### config.mk
export PLATFORM = ihp-sg13g2
export DESIGN_NAME = cube_scan_driver
export DESIGN_NICKNAME = d
export VERILOG_FILES = /design/src/rtl/cube_pkg.sv /design/src/rtl/cube_shift_out.sv /design/src/rtl/cube_scan_driver.sv
export SDC_FILE = /design/constraint.sdc
export NUM_CORES = 2
export LEC_CHECK = 0
export BUFFER_PORTS_ARGS = -buffer_cell sg13g2_buf_2
export CAP_MARGIN = 10
export CORE_ASPECT_RATIO = 2
export CORE_MARGIN = 20
export CORE_UTILIZATION = 45
export DETAILED_ROUTE_END_ITERATION = 16
export PLACE_DENSITY = 0.67
export SLEW_MARGIN = 20
export SYNTH_ARGS = -nofsm -noshare
export SYNTH_HDL_FRONTEND = slang
export SYNTH_HIERARCHICAL = 1
export SYNTH_SLANG_ARGS = --single-unit
### constraint.sdc
create_clock -name Clk -period 20.5 [get_ports Clk]
set_input_delay 3.075 -clock Clk [delete_from_list [all_inputs] [get_ports Clk]]
set_output_delay 3.075 -clock Clk [all_outputs]
set_load 0.02 [all_outputs]
### src/rtl/cube_pkg.sv
// Shared cube geometry, scan FSM encodings and cell addressing.
// The cube simulator and the display driver both import this package.
package cube_pkg;

   localparam int CUBE_DIM   = 8;
   localparam int CUBE_CELLS = CUBE_DIM * CUBE_DIM * CUBE_DIM;
   localparam int LAYER_BITS = CUBE_DIM * CUBE_DIM;
   localparam int COORD_W    = $clog2(CUBE_DIM);
   localparam int CELL_W     = $clog2(CUBE_CELLS);

   typedef enum logic [1:0] {
      ST_BLANK = 2'd0,
      ST_SHIFT = 2'd1,
      ST_LATCH = 2'd2,
      ST_ON    = 2'd3
   } scan_state_t;

   // y selects the display layer; x and z address a cell within it
   function automatic logic [CELL_W-1:0] cell_idx(input logic [COORD_W-1:0] x,
                                                  input logic [COORD_W-1:0] y,
                                                  input logic [COORD_W-1:0] z);
      return CELL_W'(x) + CELL_W'(y) * CELL_W'(CUBE_DIM) + CELL_W'(z) * CELL_W'(CUBE_DIM * CUBE_DIM);
   endfunction

endpackage

### src/rtl/cube_shift_out.sv
// Serialises one 64-bit layer word MSB first onto a 595-style chain.
// Each bit spends CLK_DIV clocks with the shift clock low, then CLK_DIV high.
module cube_shift_out
   import cube_pkg::*;
#(
   parameter int CLK_DIV = 2
)
(
   input  logic                  Clk,
   input  logic                  Reset,
   input  logic                  i_load,
   input  logic [LAYER_BITS-1:0] i_bits,
   output logic                  o_ser_data,
   output logic                  o_ser_clk,
   output logic                  o_done
);

   localparam int DIV_W = (CLK_DIV > 1) ? $clog2(CLK_DIV) : 1;
   localparam int BIT_W = $clog2(LAYER_BITS);
   localparam logic [DIV_W-1:0] DIV_LAST = DIV_W'(CLK_DIV - 1);
   localparam logic [BIT_W-1:0] BIT_LAST = BIT_W'(LAYER_BITS - 1);

   logic [LAYER_BITS-1:0] r_sr;
   logic [DIV_W-1:0]      r_div;
   logic [BIT_W-1:0]      r_bit;
   logic                  r_clk;
   logic                  r_busy;
   logic                  w_half_end;

   assign w_half_end = r_busy && (r_div == DIV_LAST);
   // done coincides with the last clock of the final high half-period
   assign o_done     = w_half_end && r_clk && (r_bit == BIT_LAST);
   assign o_ser_data = r_busy & r_sr[LAYER_BITS-1];
   assign o_ser_clk  = r_clk;

   always_ff @(posedge Clk or posedge Reset) begin
      if (Reset) begin
         r_sr   <= '0;
         r_div  <= '0;
         r_bit  <= '0;
         r_clk  <= 1'b0;
         r_busy <= 1'b0;
      end else if (i_load) begin
         r_sr   <= i_bits;
         r_div  <= '0;
         r_bit  <= '0;
         r_clk  <= 1'b0;
         r_busy <= 1'b1;
      end else if (r_busy) begin
         if (w_half_end) begin
            r_div <= '0;
            r_clk <= ~r_clk;
            if (r_clk) begin
               if (r_bit == BIT_LAST) begin
                  r_busy <= 1'b0;
               end else begin
                  r_bit <= r_bit + 1'b1;
                  r_sr  <= {r_sr[LAYER_BITS-2:0], 1'b0};
               end
            end
         end else begin
            r_div <= r_div + 1'b1;
         end
      end
   end

endmodule

### src/rtl/cube_scan_driver.sv
// Multiplexes the 8x8x8 LED cube one layer at a time from a per-refresh
// snapshot of the cell frame, feeding column data through a serial chain.
module cube_scan_driver
   import cube_pkg::*;
#(
   parameter int CLK_DIV      = 2,
   parameter int ON_CYCLES    = 1000,
   parameter int BLANK_CYCLES = 8
)
(
   input  logic                  Clk,
   input  logic                  Reset,
   input  logic [CUBE_CELLS-1:0] Cells,
   input  logic                  Enable,
   output logic                  ser_data,
   output logic                  ser_clk,
   output logic                  ser_latch,
   output logic                  ser_oe_n,
   output logic [CUBE_DIM-1:0]   layer_en,
   output logic [COORD_W-1:0]    cur_layer,
   output logic                  frame_start
);

   localparam int CNT_MAX = (ON_CYCLES > BLANK_CYCLES)
                          ? ((ON_CYCLES > CLK_DIV) ? ON_CYCLES : CLK_DIV)
                          : ((BLANK_CYCLES > CLK_DIV) ? BLANK_CYCLES : CLK_DIV);
   localparam int CNT_W = $clog2(CNT_MAX + 1);
   localparam logic [CNT_W-1:0] BLANK_LAST = CNT_W'(BLANK_CYCLES - 1);
   localparam logic [CNT_W-1:0] LATCH_LAST = CNT_W'(CLK_DIV - 1);
   localparam logic [CNT_W-1:0] ON_LAST    = CNT_W'(ON_CYCLES - 1);

   scan_state_t             r_state;
   logic [CNT_W-1:0]        r_cnt;
   logic [COORD_W-1:0]      r_layer;
   logic [CUBE_CELLS-1:0]   r_frame_buf;
   logic                    r_snap_pending;
   logic                    r_frame_start;

   scan_state_t             w_state_next;
   logic [CNT_W-1:0]        w_cnt_next;
   logic [COORD_W-1:0]      w_layer_next;
   logic                    w_pending_next;
   logic                    w_snap;
   logic                    w_load;
   logic                    w_done;
   logic [CUBE_CELLS-1:0]   w_src;
   logic [LAYER_BITS-1:0]   w_bits;

   // a snapshot and a shifter load can share one edge, so gather from Cells then
   assign w_snap = (r_state == ST_BLANK) && r_snap_pending && Enable;
   assign w_src  = w_snap ? Cells : r_frame_buf;

   for (genvar gi = 0; gi < LAYER_BITS; gi++) begin : g_gather
      assign w_bits[gi] = w_src[cell_idx(COORD_W'(gi % CUBE_DIM), r_layer,
                                         COORD_W'(gi / CUBE_DIM))];
   end

   cube_shift_out #(
      .CLK_DIV (CLK_DIV)
   ) u_shift (
      .Clk        (Clk),
      .Reset      (Reset),
      .i_load     (w_load),
      .i_bits     (w_bits),
      .o_ser_data (ser_data),
      .o_ser_clk  (ser_clk),
      .o_done     (w_done)
   );

   always_ff @(posedge Clk or posedge Reset) begin
      if (Reset) begin
         r_state        <= ST_BLANK;
         r_cnt          <= '0;
         r_layer        <= '0;
         r_frame_buf    <= '0;
         r_snap_pending <= 1'b1;
         r_frame_start  <= 1'b0;
      end else begin
         r_state        <= w_state_next;
         r_cnt          <= w_cnt_next;
         r_layer        <= w_layer_next;
         r_snap_pending <= w_pending_next;
         r_frame_start  <= w_snap;
         if (w_snap) begin
            r_frame_buf <= Cells;
         end
      end
   end

   always_comb begin
      w_state_next   = r_state;
      w_cnt_next     = r_cnt;
      w_layer_next   = r_layer;
      w_pending_next = r_snap_pending && !w_snap;
      w_load         = 1'b0;
      ser_latch      = 1'b0;
      ser_oe_n       = 1'b1;
      layer_en       = '0;
      case (r_state)
         ST_BLANK: begin
            if (r_cnt == BLANK_LAST) begin
               if (Enable) begin
                  w_state_next = ST_SHIFT;
                  w_cnt_next   = '0;
                  w_load       = 1'b1;
               end else if (r_layer == '0) begin
                  // holding before layer 0: refresh the frame once scanning resumes
                  w_pending_next = 1'b1;
               end
            end else begin
               w_cnt_next = r_cnt + 1'b1;
            end
         end
         ST_SHIFT: begin
            if (w_done) begin
               w_state_next = ST_LATCH;
               w_cnt_next   = '0;
            end
         end
         ST_LATCH: begin
            ser_latch = 1'b1;
            if (r_cnt == LATCH_LAST) begin
               w_state_next = ST_ON;
               w_cnt_next   = '0;
            end else begin
               w_cnt_next = r_cnt + 1'b1;
            end
         end
         ST_ON: begin
            ser_oe_n = 1'b0;
            layer_en = CUBE_DIM'(1) << r_layer;
            if (r_cnt == ON_LAST) begin
               w_state_next = ST_BLANK;
               w_cnt_next   = '0;
               w_layer_next = r_layer + 1'b1;
               if (r_layer == COORD_W'(CUBE_DIM - 1)) begin
                  w_pending_next = 1'b1;
               end
            end else begin
               w_cnt_next = r_cnt + 1'b1;
            end
         end
         default: begin
            w_state_next = ST_BLANK;
            w_cnt_next   = '0;
         end
      endcase
   end

   assign cur_layer   = r_layer;
   assign frame_start = r_frame_start;

endmodule
---- After elaboration in Yosys (flattened, before gate mapping) ----
Cells that the tools add are included.
word-level totals
  logic and storage cells ................. 351
  output and inout port bits .............. 16
  register bits after elaboration ......... 602
  bits of input ports ..................... 515
operators by class
  mux-type cells .......................... 174
  bitwise gates (word level) .............. 2
  shift-type cells ........................ 1
  order comparisons ....................... 64
  $add $sub $neg .......................... 67
  reduce and logical (&&, ||, !) cells .... 17
  eq/ne operators ......................... 15
operator list
  kind                   number
  $lt 9x10->1 const B    62
  $bmux 1 s9             63
  $mux 512               1
  $mux 64                5
  $add 9x9->9 const B    21
  $add 9x8->9 const B    14
  $mux 1                 85
  $add 8x7->9 const B    7
  $add 9x7->9 const B    7
  $mux 10                5
  $pmux 10 s4            1
  $mux 6                 5
  $add 3x6->7 const A    4
  $add 6x8->9 const B    2
  $add 6x9->9 const B    2
  $add 2x6->7 const A    2
  $add 10x1->10 const B  1
  $eq 10x1->1 const B    1
  $eq 10x10->1 const B   1
  $eq 10x3->1 const B    1
  $lt 6x10->1 const B    1
  $lt 8x10->1 const B    1
  $mux 2                 5
  $add 7x8->9 const B    1
  28 further kinds       42

---- Depth between registers and ports, before layout ----
  depth in word-level cells ............... 9
  gate-level depth with buffers ........... 13

---- Hierarchy ----
The synthesis kept the hierarchy.
modules (own cells, without submodules)
  module            times used  area an instance (um2)  cells an instance
  cube_scan_driver  1           50010.0                 2611
  cube_shift_out    1           6406.1                  396

---- Least setup slack after synthesis ----
No wires, ideal clock.
  kind .................................... input to register
  from .................................... input port Enable
  to ...................................... register u_shift.r_sr[5]
  data required time ...................... 20.369 ns
  setup slack ............................. 16.338 ns
  path buffers ............................ 4
  library setup time ...................... 0.131 ns
  stages .................................. 12
  data arrival time ....................... 4.031 ns
  cell sequence ........................... nor2b_2 > buf_8 > nand2_2 > inv_4 > buf_16 > buf_16 > buf_16 > mux2_2 > o21ai_1 > nor4_2 > inv_1 > a22oi_1
between the ends
  word-level cells in the longest chain between the ends .. 5
ends and longest elaborated chain
  element                       line                    RTL
  start, declared               cube_scan_driver.sv:14  input logic Enable,
  $logic_and 1x1->1             cube_scan_driver.sv:50  assign w_snap = (r_state == ST_BLANK) && r_snap_pending && Enable;
  $mux 512                      -
  via w_src[13]                 cube_scan_driver.sv:46  logic [CUBE_CELLS-1:0] w_src;
  $bmux 1 s9                    cube_scan_driver.sv:54  assign w_bits[gi] = w_src[cell_idx(COORD_W'(gi % CUBE_DIM), r_layer,
  $mux 1 (implied by the code)  cube_scan_driver.sv:54
  via w_bits[5]                 cube_scan_driver.sv:47  logic [LAYER_BITS-1:0] w_bits;
  $mux 64                       cube_shift_out.sv:43    end else if (i_load) begin
  end signal, assigned          cube_shift_out.sv:44    r_sr <= i_bits;
  end signal, assigned          cube_shift_out.sv:58    r_sr <= {r_sr[LAYER_BITS-2:0], 1'b0};
  end, declared                 cube_shift_out.sv:23    logic [LAYER_BITS-1:0] r_sr;
The timed path passes the listed nets, and every way through them passes these cells. The select of a mux whose other input is x is not followed.
A chain may end at the register's enable or synchronous reset.

---- Final worst setup path ----
  from .................................... input port Enable
  to ...................................... register u_shift.r_sr[7]
Same word-level chain as after synthesis.

==> metrics.md <==
| Metric | Value |
|---|---|
| Hold buffers post-CTS | 0 |
| Worst R2R Setup Slack | about 17 ns |
| Worst Tran Pin Value | between 0.9 and 1 ns |
| CP Launch Type | input port |
| WP data arrival | 6.11 ns |
| CP Capture Type | flop |
| Crit-path cells | buf_2 -> nor2b_2 -> nand2_2 -> inv_4 -> buf_1 -> buf_1 -> buf_1 -> buf_1 -> buf_1 -> buf_1 -> buf_1 -> buf_1 -> buf_1 -> mux2_1 -> o21ai_1 -> nor4_2 -> inv_1 -> a22oi_1 |
| CTS Buf Count | 93 |
| Setup Total Neg Slack | 0 ns |
| Synth Cell Area | 56420 sq um |
| Clock Skew | around 0.018 ns |
| Mapped Cells | roughly 3000 |
| Leak pwr | 4111 nW |
| Fmax | approximately 170 MHz |
| Mapped Nets | 3522 |
| Final hold vios | 0 |
| Clock transition at path regs | about 0.02 ns |
| IO Pins | roughly 530 |
| Register area share after synthesis | 0.5227 |
| Status | finished with violations |
| Critical R2R Launch | r_state[0] |
| Initial Utilization | 0.4556 |
| Layout area overhead | 13.74% |
| HPWL Detailed | about 120000 um |
| Final Power | 0.004259 W |
| Synthesis Warnings | 4 |
| Final period util | 0.2881 |
| Power per cell area | 66.37 nW/um^2 |
| Remaining antenna violation count | 0 |
| Min-Delay Path Class | flop to flop |
| Fraction of layout cells with a size suffix above 1 | 0.1963 |
| Worst reg2reg path depth | 18 |
| Cells after DPL | around 3700 |
| Max-cap viol count | 0 |
| Slew Limit Fails | 0 |
| Failing checks | fanout limit |
| Largest net degree at the start of global routing | 17 |
| Worst setup margin | roughly 15 ns |
| # DRC | 0 |
| Vias per Instance | roughly 6.9 |
| Worst-Skew Late Latency | approximately 0.34 ns |
| Worst R2R End | u_shift/r_sr[16] |
| Vias in the first global route | roughly 26000 |
| Crit-path max FO | 8 |
| Die Height | about 540 um |
| Initial antenna violation count | 2 |
| Util after Layout | 0.5182 |
| Core Rows | between 100 and 150 |
| Final Non-Filler Cells | between 3000 and 4000 |
| Post-place setup slack | 14.23 ns |
| Total gr overflow | 0 |
| Syn Area/Cell | around 19 sq um |
| Post-CTS setup buffers | 0 |
| Clock root buffer | buf_16 |
| Clock sinks | 602 |
| Via count | between 20000 and 30000 |
| FF+latch count, synth | approximately 600 |
| Tmin final | 5.906 ns |
| CP max-delay cell | buf_1 |
| CTS resizes | 0 |
| Final setup vio count | 0 |
| Min-delay src | u_shift/r_sr[39] |
| Routed wire length | 151300 um |
| Worst Setup SP | Enable |
| TritonCTS clock tree | done |
| RSZ-0062 raised after global routing | false |
| Die W | 290.4 um |
| Core area | 123800 sq um |
| Port Buf Inserts | 530 |
| Max-fanout violation count | 1 |
| First-pass GRT wire length | 214400 um |
| Worst setup path category | input port to flop |
| Synth cell types | 41 |
| Primary FF master, synth | dfrbpq_1 |
| Largest stage delay on the critical path | roughly 0.26 ns |
| Tot GR Track Use | 0.1223 |
| Most used cell, CP | buf_1 |
| VDD IR max | around 1.1 mV |
| Tap cells | 0 |
| Crit path required time | between 20 and 25 ns |
| Detailed-route wire length per cell | 39.74 um |
| Placer Congestion | approximately 0.62 |
| CTS Buffer Depth | 3 |
| Area of the die | between 150000 and 200000 sq um |
| Htree depth | 4 |
| Initial DRT Pass Iterations | 5 |
| Hold EP | u_shift/r_sr[39] |
| Worst path bufs/invs | 12 |
| Initial detailed-routing violation count | 1754 |
| Family with the most delay on the worst path | buffers and inverters |
| Relative slew slack | 0.6367 |
| Final #Nets | approximately 4300 |
| Worst hold path depth | 2 |
[worst max path at each step]
stage | to | slack (ns) | cells past startpoint
2_1_floorplan | cur_layer[0] | 8.34 | 1
3_3_place_gp | u_shift/r_sr[3] | 14.36 | 18
3_5_place_dp | u_shift/r_sr[7] | 14.23 | 18
4_1_cts | u_shift/r_sr[7] | 14.70 | 18
5_1_grt | u_shift/r_sr[7] | 14.46 | 18
6_report | u_shift/r_sr[7] | 14.59 | 18
[cell families (layout without fill, tap and decap cells)]
| group | after synthesis | count (layout) | share of synthesized area |
|---|---|---|---|
| flops | 602 | 602 | 0.5227 |
| buf+inv | 358 | 1157 | 0.09208 |
| xor+xnor | 6 | 6 | 0.001544 |
| other cells | 0 | 1 | 0 |
| simple gates | 1213 | 1213 | 0.1972 |
| mux | 268 | 268 | 0.09272 |
| compound gates | 560 | 560 | 0.09373 |
[synth_stat cells, types with 43 or more instances]
library cell | count | area (sq um)
dfrbpq_1 | 602 | 29490
nand3_1 | 553 | 5017
o21ai_1 | 389 | 3529
nand2_1 | 345 | 2504
mux2_1 | 215 | 3901
nor2_1 | 129 | 936.2
inv_1 | 85 | 462.7
a21oi_1 | 84 | 762.0
buf_2 | 79 | 716.7
buf_8 | 78 | 1840
a22oi_1 | 71 | 770.3
nor4_2 | 62 | 1350
buf_4 | 52 | 754.8
nand4_1 | 43 | 468.1
[worst register-to-register path, stage delays in order (launching register included)]
cell and delay, ns:
dfrbpq_1 0.20, buf_1 0.17, or2_1 0.30, buf_1 0.22, buf_1 0.24, buf_1 0.24, buf_1 0.23, buf_1 0.23
buf_1 0.20, buf_1 0.19, buf_1 0.19, buf_1 0.21, buf_1 0.22, o21ai_1 0.12, nand3_1 0.06, o21ai_1 0.11
nor4_2 0.16, inv_1 0.06, a22oi_1 0.08
[layer usage]
metal   vias up  wire length [um]  part of all wire  global-route usage
Metal3      778             66810              0.44              0.1904
Metal1    12761                 -                 -                   -
Metal4       12              7017             0.046            0.006089
Metal5        -               120           0.00079                   0
Metal2    12663             77350              0.51              0.3043
[cells in the final DEF (no fill, tap or decap), types with 11 or more instances in the layout]
cell type  Yosys  routed
nor2b_1       15      15
mux4_1        15      15
buf_1         38     443
nand3_1      553     553
dfrbpq_1     602     602
a221oi_1      11      11
nor3_1        19      19
a21oi_1       84      84
a22oi_1       71      71
nand2_1      345     345
nand4_1       43      43
mux2_1       215     215
nor4_2        62      62
nor2_1       129     129
buf_2         79     530
inv_1         85      85
buf_16        25      98
mux2_2        38      38
o21ai_1      389     389
[state kept, by name (all words and copies together) (netlist names)]
register and flops:
u_shift/r_sr 64, u_shift/r_busy 1, r_frame_buf 512, u_shift/r_div 1, r_snap_pending 1, r_state 2
cur_layer 3, u_shift/o_ser_clk 1, u_shift/r_bit 6, frame_start 1, r_cnt 10
[cell type report]
| class | instances | area [sq um] |
|---|---|---|
| Fill cell | 6920 | 59660 |
| Sequential cell | 602 | 29490 |
| Multi-Input combinational cell | 2047 | 21730 |
| Timing Repair Buffer | 973 | 8023 |
| Clock buffer | 98 | 4445 |
| Inverter | 86 | 473.6 |
| Antenna cell | 1 | 5.443 |
[per-stage QoR]
step | hold slack (ns) | area (sq um)
6_report | 0.2916 | 64170
5_1_grt | 0.2964 | 64170
4_1_cts | 0.2544 | 64170
3_5_place_dp | 0.2870 | 59720
3_3_place_gp | 0.2819 | 59720
2_1_floorplan | 0.2701 | 56420
[power by group]
part / switching (W) / internal [W] / total, W
registers: 0.0000970 / 0.00223 / 0.00233
logic: 0.000526 / 0.000344 / 0.000870
clock network: 0.000363 / 0.000694 / 0.00106
No activity file was read; power rests on OpenSTA's default activity.
